**src/rtl/debug_unit_pkg.sv**
```systemverilog
// rtl/debug_unit_pkg.sv - shared state encoding and command bytes for the debug unit
package debug_unit_pkg;

  typedef enum logic [3:0] {
    IDLE,
    LOAD,
    WRITE,
    MODE,
    RUN,
    STEP_WAIT,
    STEP,
    SEND,
    DONE
  } state_t;

  localparam logic [7:0] CMD_LOAD = 8'h4C;
  localparam logic [7:0] CMD_CONT = 8'h43;
  localparam logic [7:0] CMD_STEP = 8'h53;
  localparam logic [7:0] CMD_NEXT = 8'h4E;

  localparam logic [31:0] HALT_WORD_DEFAULT = 32'hFC000000;

endpackage

```
**src/rtl/debug_unit_if.sv**
```systemverilog
// rtl/debug_unit_if.sv - UART byte streams, instruction-load bus and pipeline control
interface debug_unit_if #(
  parameter int DATA_WIDTH = 32
);

  logic [7:0]            i_rx_data;
  logic                  i_rx_valid;
  logic [7:0]            o_tx_data;
  logic                  o_tx_valid;
  logic                  i_tx_ready;
  logic [DATA_WIDTH-1:0] o_instruccion;
  logic [DATA_WIDTH-1:0] o_address;
  logic                  o_loading;
  logic                  o_start;
  logic                  o_step;
  logic                  i_finish;
  logic [DATA_WIDTH-1:0] i_result_wb;

  modport master (
    input  i_rx_data, i_rx_valid, i_tx_ready, i_finish, i_result_wb,
    output o_tx_data, o_tx_valid, o_instruccion, o_address, o_loading, o_start, o_step
  );

  modport slave (
    output i_rx_data, i_rx_valid, i_tx_ready, i_finish, i_result_wb,
    input  o_tx_data, o_tx_valid, o_instruccion, o_address, o_loading, o_start, o_step
  );

endinterface

```
**src/rtl/debug_unit_tx_serializer.sv**
```systemverilog
// rtl/debug_unit_tx_serializer.sv - captures a 32-bit word and sends it MSB byte first
module debug_tx_serializer (
  input  logic        clk,
  input  logic        reset,
  input  logic        start,
  input  logic [31:0] word,
  output logic [7:0]  tx_data,
  output logic        tx_valid,
  input  logic        tx_ready,
  output logic        done
);

  logic [31:0] shreg;
  logic [1:0]  byte_cnt;

  always_ff @(posedge clk) begin
    if (reset) begin
      shreg    <= '0;
      byte_cnt <= '0;
      tx_valid <= 1'b0;
      done     <= 1'b0;
    end else begin
      done <= 1'b0;
      if (start) begin
        shreg    <= word;
        byte_cnt <= '0;
        tx_valid <= 1'b1;
      end else if (tx_valid && tx_ready) begin
        // The next byte is exposed by the shift, so it appears the cycle after acceptance.
        if (byte_cnt == 2'd3) begin
          tx_valid <= 1'b0;
          done     <= 1'b1;
        end else begin
          byte_cnt <= byte_cnt + 2'd1;
          shreg    <= {shreg[23:0], 8'h00};
        end
      end
    end
  end

  assign tx_data = shreg[31:24];

endmodule

```
**src/rtl/debug_unit.sv**
```systemverilog
// rtl/debug_unit.sv - UART-driven loader and run/step controller for the pipeline
module debug_unit
  import debug_unit_pkg::*;
#(
  parameter int                    DATA_WIDTH = 32,
  parameter int                    MAX_INSTR  = 256,
  parameter logic [DATA_WIDTH-1:0] HALT_WORD  = DATA_WIDTH'(HALT_WORD_DEFAULT)
) (
  input  logic         i_clock,
  input  logic         i_reset,
  debug_unit_if.master bus
);

  localparam int CNT_W = $clog2(MAX_INSTR + 1);
  localparam logic [CNT_W-1:0] LAST_CNT = CNT_W'(MAX_INSTR - 1);

  state_t                state;
  logic [1:0]            byte_cnt;
  logic [CNT_W-1:0]      word_cnt;
  logic [DATA_WIDTH-1:0] shift_word;
  logic [DATA_WIDTH-1:0] addr;
  logic [DATA_WIDTH-1:0] instr_q;
  logic [DATA_WIDTH-1:0] addr_q;
  logic                  loading_q;
  logic                  start_q;
  logic                  step_q;
  logic                  from_run;
  logic                  tx_start;
  logic                  tx_done;
  logic [7:0]            tx_data;
  logic                  tx_valid;

  logic [DATA_WIDTH-1:0] next_word;
  logic                  rx_load;
  logic                  rx_cont;
  logic                  rx_step;
  logic                  rx_next;

  assign next_word = {shift_word[DATA_WIDTH-9:0], bus.i_rx_data};
  assign rx_load   = bus.i_rx_valid && (bus.i_rx_data == CMD_LOAD);
  assign rx_cont   = bus.i_rx_valid && (bus.i_rx_data == CMD_CONT);
  assign rx_step   = bus.i_rx_valid && (bus.i_rx_data == CMD_STEP);
  assign rx_next   = bus.i_rx_valid && (bus.i_rx_data == CMD_NEXT);

  always_ff @(posedge i_clock) begin
    if (i_reset) begin
      state      <= IDLE;
      byte_cnt   <= '0;
      word_cnt   <= '0;
      shift_word <= '0;
      addr       <= '0;
      instr_q    <= '0;
      addr_q     <= '0;
      loading_q  <= 1'b0;
      start_q    <= 1'b0;
      step_q     <= 1'b0;
      from_run   <= 1'b0;
      tx_start   <= 1'b0;
    end else begin
      loading_q <= 1'b0;
      step_q    <= 1'b0;
      tx_start  <= 1'b0;
      case (state)
        IDLE, DONE: begin
          if (rx_load) begin
            state    <= LOAD;
            byte_cnt <= '0;
            word_cnt <= '0;
            addr     <= '0;
          end
        end
        LOAD: begin
          if (bus.i_rx_valid) begin
            shift_word <= next_word;
            byte_cnt   <= byte_cnt + 2'd1;
            if (byte_cnt == 2'd3) begin
              state     <= WRITE;
              loading_q <= 1'b1;
              instr_q   <= next_word;
              addr_q    <= addr;
            end
          end
        end
        WRITE: begin
          addr     <= addr + DATA_WIDTH'(4);
          word_cnt <= word_cnt + 1'b1;
          byte_cnt <= '0;
          // The halt word has already been written this cycle; stop here or when memory is full.
          if (instr_q == HALT_WORD || word_cnt == LAST_CNT) state <= MODE;
          else                                              state <= LOAD;
        end
        MODE: begin
          if (rx_cont) begin
            state    <= RUN;
            start_q  <= 1'b1;
            from_run <= 1'b1;
          end else if (rx_step) begin
            state    <= STEP_WAIT;
            from_run <= 1'b0;
          end
        end
        RUN: begin
          if (bus.i_finish) begin
            start_q  <= 1'b0;
            state    <= SEND;
            tx_start <= 1'b1;
          end
        end
        STEP_WAIT: begin
          if (bus.i_finish) begin
            state    <= SEND;
            tx_start <= 1'b1;
          end else if (rx_next) begin
            state  <= STEP;
            step_q <= 1'b1;
          end
        end
        STEP: begin
          state    <= SEND;
          tx_start <= 1'b1;
        end
        SEND: begin
          if (tx_done) state <= (from_run || bus.i_finish) ? DONE : STEP_WAIT;
        end
        default: state <= IDLE;
      endcase
    end
  end

  debug_tx_serializer u_tx (
    .clk      (i_clock),
    .reset    (i_reset),
    .start    (tx_start),
    .word     (32'(bus.i_result_wb)),
    .tx_data  (tx_data),
    .tx_valid (tx_valid),
    .tx_ready (bus.i_tx_ready),
    .done     (tx_done)
  );

  assign bus.o_tx_data     = tx_data;
  assign bus.o_tx_valid    = tx_valid;
  assign bus.o_instruccion = instr_q;
  assign bus.o_address     = addr_q;
  assign bus.o_loading     = loading_q;
  assign bus.o_start       = start_q;
  assign bus.o_step        = step_q;

endmodule
```
**src/flat_wrapper.sv**
```systemverilog
// flat-port wrapper written by rule: the top's interface ports become plain ports
module debug_unit_flat import debug_unit_pkg::*;
#(
  parameter int                    DATA_WIDTH = 32,
  parameter int                    MAX_INSTR  = 256,
  parameter logic [DATA_WIDTH-1:0] HALT_WORD  = DATA_WIDTH'(HALT_WORD_DEFAULT)
)
  (i_clock, i_reset, bus_i_rx_data, bus_i_rx_valid, bus_i_tx_ready, bus_i_finish, bus_i_result_wb, bus_o_tx_data, bus_o_tx_valid, bus_o_instruccion, bus_o_address, bus_o_loading, bus_o_start, bus_o_step);
  debug_unit_if #(.DATA_WIDTH(DATA_WIDTH)) bus_i ();
  input  logic i_clock;
  input  logic i_reset;
  input wire logic [$bits(bus_i.i_rx_data)-1:0] bus_i_rx_data;
  input wire logic [$bits(bus_i.i_rx_valid)-1:0] bus_i_rx_valid;
  input wire logic [$bits(bus_i.i_tx_ready)-1:0] bus_i_tx_ready;
  input wire logic [$bits(bus_i.i_finish)-1:0] bus_i_finish;
  input wire logic [$bits(bus_i.i_result_wb)-1:0] bus_i_result_wb;
  output wire logic [$bits(bus_i.o_tx_data)-1:0] bus_o_tx_data;
  output wire logic [$bits(bus_i.o_tx_valid)-1:0] bus_o_tx_valid;
  output wire logic [$bits(bus_i.o_instruccion)-1:0] bus_o_instruccion;
  output wire logic [$bits(bus_i.o_address)-1:0] bus_o_address;
  output wire logic [$bits(bus_i.o_loading)-1:0] bus_o_loading;
  output wire logic [$bits(bus_i.o_start)-1:0] bus_o_start;
  output wire logic [$bits(bus_i.o_step)-1:0] bus_o_step;
  assign bus_i.i_rx_data = bus_i_rx_data;
  assign bus_i.i_rx_valid = bus_i_rx_valid;
  assign bus_i.i_tx_ready = bus_i_tx_ready;
  assign bus_i.i_finish = bus_i_finish;
  assign bus_i.i_result_wb = bus_i_result_wb;
  assign bus_o_tx_data = bus_i.o_tx_data;
  assign bus_o_tx_valid = bus_i.o_tx_valid;
  assign bus_o_instruccion = bus_i.o_instruccion;
  assign bus_o_address = bus_i.o_address;
  assign bus_o_loading = bus_i.o_loading;
  assign bus_o_start = bus_i.o_start;
  assign bus_o_step = bus_i.o_step;
  debug_unit #(.DATA_WIDTH(DATA_WIDTH), .MAX_INSTR(MAX_INSTR), .HALT_WORD(HALT_WORD)) u_core (.i_clock(i_clock), .i_reset(i_reset), .bus(bus_i));
endmodule
```
**config.mk**
```make
export PLATFORM = ihp-sg13g2
export DESIGN_NAME = debug_unit_flat
export DESIGN_NICKNAME = d
export VERILOG_FILES = /design/src/rtl/debug_unit_pkg.sv /design/src/rtl/debug_unit_if.sv /design/src/rtl/debug_unit_tx_serializer.sv /design/src/rtl/debug_unit.sv /design/src/flat_wrapper.sv
export SDC_FILE = /design/constraint.sdc
export NUM_CORES = 1
export LEC_CHECK = 0
export BUFFER_PORTS_ARGS = -buffer_cell sg13g2_buf_1
export CAP_MARGIN = 20
export CORE_MARGIN = 20
export CORE_UTILIZATION = 40
export DETAILED_ROUTE_END_ITERATION = 16
export HOLD_SLACK_MARGIN = 0.08
export REMOVE_ABC_BUFFERS = 1
export SLEW_MARGIN = 10
export SYNTH_ARGS = -nofsm -noshare
export SYNTH_HDL_FRONTEND = slang
export SYNTH_SLANG_ARGS = --single-unit
```
**constraint.sdc**
```tcl
create_clock -name i_clock -period 1.5 [get_ports i_clock]
set_clock_uncertainty 0.2 [all_clocks]
set_input_delay 0.3 -clock i_clock [delete_from_list [all_inputs] [get_ports i_clock]]
set_output_delay 0.3 -clock i_clock [all_outputs]
set_load 0.02 [all_outputs]
```
---- Word-level counts from Yosys, hierarchy flattened ----
Index checks and enable logic that the tools add are counted.
word-level totals
  bits in registers ....................... 176
  bits of input ports ..................... 45
  output and inout bits ................... 76
  word-level logic and storage cells ...... 115
operators by class
  add/sub/neg operators ................... 4
  equality and inequality tests ........... 25
  multiplexer cells ....................... 35
  bitwise gates (word level) .............. 5
  reduce and logical (&&, ||, !) cells .... 30
operator list
  kind                                                   number
  2-to-1 mux 32 bit                                      4
  case mux 32 bit (2 select lines)                       1
  2-to-1 mux 4 bit                                       10
  adder 32 x 3 -> 32 bit, second input constant          1
  == test 32 bit, second input constant                  1
  == test 8 x 7 -> 1 bit, second input constant          4
  case mux 4 bit (8 select lines)                        1
  case mux 9 bit (2 select lines)                        1
  == test 4 x 3 -> 1 bit, second input constant          4
  AND reduction 2 bit                                    6
  2-to-1 mux 1 bit                                       11
  nonzero test 2 bit                                     5
  adder 9 x 1 -> 9 bit, second input constant            1
  == test 9 x 8 -> 1 bit, second input constant          1
  2-to-1 mux 9 bit                                       1
  AND reduction 3 bit                                    3
  OR reduction 3 bit                                     3
  == test 4 x 2 -> 1 bit, second input constant          2
  inequality test 2 x 1 -> 1 bit, second input constant  4
  AND reduction 7 bit                                    1
  2-to-1 mux 2 bit                                       3
  inequality test 2 bit, second input constant           3
  case mux 2 bit (3 select lines)                        1
  OR reduction 2 bit                                     3
  12 further kinds                                       24

---- Depth between registers and ports, before layout ----
Gate-level depths: netlist of run 1.
  word-level depth ........................ 5
  mapped depth ............................ 10
  depth with buffers taken out ............ 6

---- Hierarchy ----
From an unflattened synthesis of run 1, not the netlist that was laid out.
second synthesis, totals
  cell total of the unflattened synthesis .. 990
  area, all modules ....................... 16,458.2 um2
by module, submodules not included
  module               times used  cells each  area each (um2)  seq. area each (um2)
  debug_unit           1           754         12,234.3         6,662.5
  debug_tx_serializer  1           236         4,223.9          1,763.6

---- Least setup slack after synthesis of run 1 ----
Ideal clock, no wire load.
  path type ............................... input port to flip-flop
  start ................................... input port bus_i_rx_data[7]
  end ..................................... register u_core.state[2]
  library setup time ...................... 0.138 ns
  arrival ................................. 1.172 ns
  required time ........................... 1.162 ns
  path slack .............................. -0.010 ns
  stages on the path ...................... 7
  path buffers ............................ 1
  path through ............................ nand2b_1 nor4_2 nand3_1 a221oi_1 buf_2 nand3_1 a221oi_1
between the ends
  cells in the longest elaborated chain, start to end .. 4
  elaborated cells between the ends (all ways) .. 14
  those cells by class .................... eq/ne (7); mux (2); reduce/logical (5)
RTL lines
  item                                                                                     line                RTL
  start: declaration                                                                       flat_wrapper.sv:12  input wire logic [$bits(bus_i.i_rx_data)-1:0] bus_i_rx_data;
  == test 8 x 7 -> 1 bit (on tied branches)                                                n/a
  logical AND 1 bit (on tied branches)                                                     n/a
  inequality test 3 x 1 -> 1 bit (no source line), or another cell as far along            n/a
  AND reduction 7 bit (no source line) or case mux 4 bit (8 select lines) (tied branches)  n/a
  end signal: assignment                                                                   debug_unit.sv:123   if (tx_done) state <= (from_run || bus.i_finish) ? DONE : STEP_WAIT;
  end: declaration                                                                         debug_unit.sv:17    state_t state;
Parallel ways exist; a longest one is shown, timed or not.
A chain may end at the register's enable or synchronous reset.

---- Worst setup path after layout of run 1 ----
  start ................................... register u_core.state[3]
  end ..................................... register u_core.addr_q[12], in the netlist u_core.bus.o_address[12]
between the ends
  cells in the longest elaborated chain, start to end .. 2
RTL lines
  item                                  line              RTL
  == test 4 x 1 -> 1 bit                debug_unit.sv:63  case (state)
  AND reduction 3 bit (no source line)  n/a
  end signal: assignment                debug_unit.sv:80  addr_q <= addr;
  end: declaration                      debug_unit.sv:23  logic [DATA_WIDTH-1:0] addr_q;
Every way passes these cells.

==> metrics, run 1 <==
failing checks fanout limit; Startpoint Class flip-flop; largest family of logic cells by synthesized area simple AND/OR/NAND/NOR gates; simple-gate share of the synthesized area 0.248; DR WL Metal4 289 um; clock slew at reported path FFs 0.03 ns; global-route usage over all layers 0.0734; Root Buffer buf_8; xor/xnor cell area share of the yosys netlist 0.00376; crit-path max FO 6; sequential share of the synthesized area 0.546; DR WL/cell 21.4 um; Die Ht 236 um; Final min period 1.46 ns; initial antenna violation count 0; Antenna Cells 0; Clock Sinks 172; Buffers on Ports 118; DRC errors left 0; crit path kind reg -> reg; vias in the first global route 7463; fin cells 1421; area added between synthesis and finish 35.0%; antenna viol nets, final 0; # IOs 121; largest net degree at the start of global routing 17; Sequential Area 8440 um2; DR vias 7213; post-synthesis compound-gate area fraction 0.0963; area post-placement 18400 um2; Die ar. 55900 um2; Slew Limit Headroom 0.894; Worst Max-Slew Pin Slew 0.266 ns; Critical Path RT 1.55 ns; flops & latches, synth 172; hold_ws 0.0868 ns; CTS Buffer Depth 3; final setup vio count 0; GRT overflow 0; area leader, netlist dfrbpq_1; CP endpoint kind flip-flop; Layout Nets 1456; Commonest cells post-synth nand2_1, dfrbpq_1, a21oi_1; Top FF cell, synth dfrbpq_1; syn_area_per_cell 16.6 um2; CTS tree done; maxcap violations 0; Metal2 Wirelength 17300 um; first-pass GRT wire length 48300 um; Via density 5.08; Yosys cell types 36; top-count cell post-synth nand2_1; Synth area leaders dfrbpq_1, nand2_1, a21oi_1; Mapped Area 15400 um2; DP Wirelength 22800 um; die width 236 um; Critical Path AT 1.51 ns; area of the multi-input gates 6140 um2; pre-CTS setup slack -0.163 ns; Initial DRC Count 302; Final GP Congestion 0.532; status finished with violations; Fmax 0.685 GHz; Final Instance Area 20800 um2; PD cells 562 nW/um2; final hold violations 0; Rows 51; VDD IR max 12600 uV; layout cell share with drive strength beyond 1 0.0964; Hold Crit Class reg -> reg; area share of the largest cell type after synthesis 0.546; First-pass DRT Iterations 4; Core ar. 37800 um2; RSZ-0062 raised after global routing true; period utilisation layout 0.973; total number of H-tree levels 5; Synth warnings 1; Skew-Pair Late Insertion Delay 0.38 ns; Leak 1.18 uW; Final Core Density 0.552; placed cells 1306; final worst slack 0.0410 ns; fin. max-slew vios 0; routed wl Metal3 12900 um; CTS Buf Count 49; Tap Count 0; Fillers 2076; max-fanout violation count 1; multiplexer share of the synthesized area 0.0459; overall routed net length 30500 um; Starting Density 0.409; Gate Count Post-Synth 927
[metal layers]
metal	global-route usage	up-vias	part of all wire
Metal2	0.188	3089	0.57
Metal5	0	-	0
Metal4	0	0	0.0095
Metal3	0.113	56	0.42
Metal1	-	4068	-
[stage by stage]
step                      TNS (ns)  total power (uW)
after floorplan             -85.88              6640
after global placement       -2.81              6910
after detailed placement     -4.11              6920
after CTS                        0             11700
after global routing        -0.617             12100
final                            0             11700
[what timing repair did]
action | in CTS | in global routing
resized for setup | 2 | 23
hold buffers | 44 | 0
cloned | 0 | 0
pin swaps | 1 | 14
setup buffers | 0 | 11
endpoints found under the hold margin | 53 | 0
endpoints found under the setup margin | 3 | 73
[cell families after synthesis]
kind of cell | Yosys count
AOI/OAI and AO/OA | 159
xor gates and xnor gates | 4
buffers and inverters | 94
DFF | 172
muxes | 39
other | 2
and+or+nand+nor | 457
[worst paths after layout]
path / from / end / slack (ns) / depth (start not counted)
setup / recovery: u_core.state[3] / u_core.bus.o_address[12] / 0.04 / 8
hold reg to reg: u_core.word_cnt[5] / u_core.word_cnt[5] / 0.09 / 1
hold / removal: u_core.word_cnt[5] / u_core.word_cnt[5] / 0.09 / 1
setup reg to reg: u_core.state[3] / u_core.bus.o_address[12] / 0.04 / 8
[placed cells by master (no fill, tap or decap), types with 3 or more instances in the layout]
cell and count:
dlygate4sd3_1 44, nand2b_1 14, o21ai_1 18, dfrbpq_1 166, dfrbpq_2 6, nor4_2 6, mux2_1 39, tiehi 172
buf_4 18, nand4_1 14, a21oi_1 124, buf_8 51, nand2_1 206, nand3_1 28, nor3_2 5, and3_1 3
buf_2 25, nor3_1 33, nor2b_1 36, or2_1 8, nor4_1 7, and2_1 6, a22oi_1 11, nor2_1 70
inv_1 25, buf_16 16, nand3b_1 8, buf_1 235, a221oi_1 3
[area by class of cell]
class                      count  share of cell area
sequential                   172               0.405
clock buffer                  49              0.0722
inverter                      15             0.00409
multi-input combinational    659               0.295
timing repair buffer         340               0.160
clock inverter                12             0.00314
tie                          174              0.0606
[power breakdown]
part | internal [uW] | switching (uW)
Combinational | 307 | 372
Sequential | 6290 | 39.1
Clock | 3190 | 1510
[flip-flops by register name (all words and copies together), names as in the netlist]
signal,count
u_core.tx_start,1
u_core.u_tx.done,1
u_core.u_tx.tx_valid,1
u_core.from_run,1
u_core.u_tx.shreg,32
u_core.byte_cnt,2
u_core.bus.o_loading,1
u_core.bus.o_address,30
u_core.state,4
u_core.bus.o_step,1
u_core.bus.o_start,1
u_core.word_cnt,9
u_core.shift_word,24
u_core.bus.o_instruccion,32
u_core.addr,30
u_core.u_tx.byte_cnt,2
[critical path, stage by stage (launching register included)]
cell and delay (ns):
dfrbpq_1 0.20, nand2b_1 0.13, nor3_2 0.10, and2_1 0.15, and3_1 0.17, buf_4 0.15
buf_1 0.11, nand2_1 0.07, a21oi_1 0.07
No activity file was read; power rests on OpenSTA's default activity.
==> run 2: changes to the inputs <==
==> constraint.sdc (replaced) <==
create_clock -name i_clock -period 1.8 [get_ports i_clock]
set_clock_uncertainty 0.2 [all_clocks]
set_input_delay 0.36 -clock i_clock [delete_from_list [all_inputs] [get_ports i_clock]]
set_output_delay 0.36 -clock i_clock [all_outputs]
set_load 0.02 [all_outputs]
==> metrics, run 2 (synthesis results as in run 1) <==
Clock Sinks 172; antenna viol nets, final 0; Layout Nets 1400; status finished with violations; CTS tree done; overall routed net length 29900 um; Critical Path AT 1.73 ns; maxcap violations 0; Worst Max-Slew Pin Slew 0.371 ns; First-pass DRT Iterations 4; VDD IR max 10400 uV; hold_ws 0.0913 ns; Rows 51; crit-path max FO 7; Initial DRC Count 289; crit path kind in -> reg; area added between synthesis and finish 29.4%; Hold Crit Class reg -> reg; Antenna Cells 0; Die Ht 236 um; first-pass GRT wire length 48500 um; Core ar. 37800 um2; Die ar. 55900 um2; flop2flop setup slack 0.16 ns; commonest non-fill, non-tap cells in the layout buf_1, nand2_1, dfrbpq_1, tiehi, a21oi_1; Slowest-stage cell, CP dlygate4sd3_1; final setup vio count 0; RSZ-0062 raised after global routing false; die width 236 um; fin cells 1365; CTS Buffer Depth 3; DR vias 7086; Fillers 2148; fin. max-slew vios 0; DR WL/cell 21.9 um; final hold violations 0; Buffers on Ports 118; Final min period 1.70 ns; Fmax 0.588 GHz; largest net degree at the start of global routing 17; Worst path max stage delay 0.35 ns; Starting Density 0.409; max-fanout violation count 1; Startpoint Class primary input; Root Buffer buf_8; Leak 1.21 uW; total number of H-tree levels 5; DP Wirelength 22500 um; global-route usage over all layers 0.0733; vias in the first global route 7584; CP endpoint kind flip-flop; crit-path leading delay family buffers and inverters; worst-path cell chain dlygate4sd3_1 > buf_1 > nand2b_1 > nor4_2 > nand3_1 > a221oi_1 > buf_2 > nand3_1 > a221oi_1; commonest non-fill, non-tap cell in the layout buf_1; Slew Limit Headroom 0.852; Critical Path RT 1.83 ns; CTS Buf Count 49; Final GP Congestion 0.531; DR WL Metal4 345 um; clock slew at reported path FFs 0.03 ns; Tap Count 0; routed wl Metal3 12900 um; Metal2 Wirelength 16600 um; Bufs and invs on worst path 3; DRC errors left 0; initial antenna violation count 0; Skew-Pair Late Insertion Delay 0.37 ns; placed cells 1260; failing checks fanout limit; period utilisation layout 0.945; layout cell share with drive strength beyond 1 0.0623; # IOs 121; PD cells 485 nW/um2; GRT overflow 0; post-route setup TNS 0 ns; Via density 5.19
==> run 2: where the power goes <==
part           switching (uW)  total, uW  internal, uW
Sequential               32.9       5270          5240
Clock                    1260       3920          2660
Combinational             292        495           203
==> run 2: layout make-up <==
cell class                 instances  area [um2]  area share
clock buffer                      49        1500      0.0753
timing repair buffer             284        2540       0.127
multi-input combinational        659        6090       0.305
clock inverter                    12        65.3     0.00327
sequential                       172        8430       0.422
tie                              174        1260      0.0632
inverter                          15        85.3     0.00427
==> run 2: worst paths after layout <==
check	from	to	cells past startpoint
worst min register to register	u_core.shift_word[22]	u_core.bus.o_instruccion[30]	2
worst max-delay path	bus_i_rx_data[7]	u_core.state[2]	9
worst max register to register	u_core.state[0]	u_core.state[0]	9
worst min-delay path	u_core.shift_word[22]	u_core.bus.o_instruccion[30]	2
==> run 2: routing by layer <==
metal	vias up	track usage	part of all wire
Metal1	3948	-	-
Metal2	3079	0.184	0.56
Metal3	59	0.116	0.43
Metal4	0	0	0.012
Metal5	-	0	0
==> run 2: tightest hold or removal path: stages, from the launching register on <==
cell and delay [ns]:
dfrbpq_1 0.17, nand2_1 0.03, a21oi_1 0.05
==> run 2: metrics by stage <==
step | utilization | power [uW] | cell area [um2] | worst slack (ns)
3_3_place_gp | 0.469 | 5730 | 17700 | -0.00436
5_1_grt | 0.529 | 9990 | 20000 | 0.00119
6_report | 0.529 | 9680 | 20000 | 0.0989
4_1_cts | 0.528 | 9730 | 19900 | 0.0247
2_1_floorplan | - | 5540 | 15800 | -0.864
3_5_place_dp | 0.469 | 5730 | 17700 | -0.0284
==> run 2: timing repair <==
action	4_1_cts	5_1_grt
hold buffers	40	0
setup buffers	0	5
gates resized for setup	0	4
endpoints found under the setup margin	0	55
hold endpoints to repair	45	0
==> run 3: changes to the inputs <==
--- a/config.mk
+++ b/config.mk
@@ -10,7 +10,7 @@
 export CORE_MARGIN = 20
 export CORE_UTILIZATION = 40
 export DETAILED_ROUTE_END_ITERATION = 16
-export HOLD_SLACK_MARGIN = 0.08
+export HOLD_SLACK_MARGIN = 0.1
 export REMOVE_ABC_BUFFERS = 1
 export SLEW_MARGIN = 10
 export SYNTH_ARGS = -nofsm -noshare
==> constraint.sdc (replaced) <==
create_clock -name i_clock -period 1.7 [get_ports i_clock]
set_clock_uncertainty 0.2 [all_clocks]
set_input_delay 0.34 -clock i_clock [delete_from_list [all_inputs] [get_ports i_clock]]
set_output_delay 0.34 -clock i_clock [all_outputs]
set_load 0.02 [all_outputs]
==> metrics, run 3 (synthesis results as in run 1) <==
Worst Setup SP bus_i_rx_data[2]; placed cells 1274; initial antenna violation count 0; Startpoint Class primary input; # IOs 121; Buffers on Ports 118; pre-CTS setup slack -0.0114 ns; Leak 1.19 uW; maxcap violations 0; Bufs and invs on worst path 3; final setup vio count 0; overall routed net length 29600 um; Starting Density 0.409; status finished with violations; DP Wirelength 22400 um; failing checks fanout limit; Die Ht 236 um; crit-path max FO 5; fin cells 1390; FF-to-FF Start u_core.bus.o_instruccion[12]; period utilisation layout 0.982; RSZ-0062 raised after global routing false; Antenna Cells 0; Slowest-stage cell, CP dlygate4sd3_1; Root Buffer buf_8; final worst slack 0.0312 ns; total number of H-tree levels 5; commonest non-fill, non-tap cells in the layout buf_1, nand2_1, tiehi; commonest non-fill, non-tap cell in the layout buf_1; Final GP Congestion 0.532; Core ar. 37800 um2; Tap Count 0; first-pass GRT wire length 47200 um; fin. max-slew vios 0; Critical Path AT 1.72 ns; Die ar. 55900 um2; CP endpoint kind flip-flop; First-pass DRT Iterations 5; Sequential Area 8430 um2; largest net degree at the start of global routing 17; Hold Crit Class reg -> reg; Skew-Pair Late Insertion Delay 0.39 ns; CTS tree done; Clock Sinks 172; Rows 51; GRT overflow 0; Final min period 1.67 ns; antenna viol nets, final 0; area added between synthesis and finish 32.1%; Layout Nets 1425; global-route usage over all layers 0.0717; Via density 5.18; Fmax 0.599 GHz; Initial DRC Count 250; CTS Buffer Depth 3; clock slew at reported path FFs 0.03 ns; Worst Max-Slew Pin Slew 0.272 ns; vias in the first global route 7511; DRC errors left 0; Critical Path RT 1.75 ns; worst-path cell chain dlygate4sd3_1 > or2_1 > or4_1 > a21o_1 > a221oi_1 > buf_2 > buf_1 > nand2_1 > a21oi_1; final hold violations 0; die width 236 um; max-fanout violation count 1; critical hold path startpoint u_core.bus.o_address[13]; CTS Buf Count 49; Worst path max stage delay 0.43 ns; VDD IR max 10600 uV; crit-path leading delay family buffers and inverters; crit path kind in -> reg; area of the multi-input gates 6080 um2; DR WL/cell 21.3 um; DR vias 7199; Fillers 2158; layout cell share with drive strength beyond 1 0.0734; PD cells 503 nW/um2; Slew Limit Headroom 0.891
run 3: timing repair:
item	CTS	global route
hold buffers	50	1
setup endpoints to repair	0	74
endpoints found under the hold margin	65	1
resized for setup	0	10
setup buffers	0	6
run 3: metrics by stage:
step / total power (uW) / TNS [ns] / area, um2 / hold slack (ns) / utilization
2_1_floorplan: 5860 / -62.67 / 15800 / 0.0627 / -
3_3_place_gp: 6070 / 0 / 17900 / 0.0796 / 0.474
3_5_place_dp: 6080 / -0.0114 / 17900 / 0.0872 / 0.474
4_1_cts: 10300 / 0 / 20300 / 0.100 / 0.538
5_1_grt: 10600 / 0 / 20400 / 0.110 / 0.540
6_report: 10300 / 0 / 20400 / 0.0934 / 0.540
run 3: final cells by class:
class / instances / share of cell area
Tie cell: 174 / 0.0620
Inverter: 15 / 0.00418
Sequential cell: 172 / 0.414
Clock buffer: 49 / 0.0738
Multi-Input combinational cell: 659 / 0.299
Clock inverter: 12 / 0.00321
Timing Repair Buffer: 309 / 0.145
run 3: path summary, 6_finish.rpt:
path	end	slack (ns)	depth (start not counted)
worst max register to register	u_core.state[1]	0.12	8
worst max-delay path	u_core.state[0]	0.03	9
worst min register to register	u_core.bus.o_address[13]	0.09	2
worst min-delay path	u_core.bus.o_address[13]	0.09	2
run 3: routing by layer:
layer	routed length (um)	vias up	global-route usage
Metal1	-	3986	-
Metal2	16400	3150	0.183
Metal5	0	-	0
Metal4	303	0	0.000314
Metal3	12900	63	0.111
run 3: worst min-delay path, cell delays in order (launching register included):
cell and delay (ns):
dfrbpq_1 0.17, nand2_1 0.03, a21oi_1 0.05
run 3: power breakdown:
group	internal, uW	total, uW	switching, uW
registers	5550	5580	35.3
logic	216	527	311
clock network	2810	4140	1320
total	8580	10300	1670
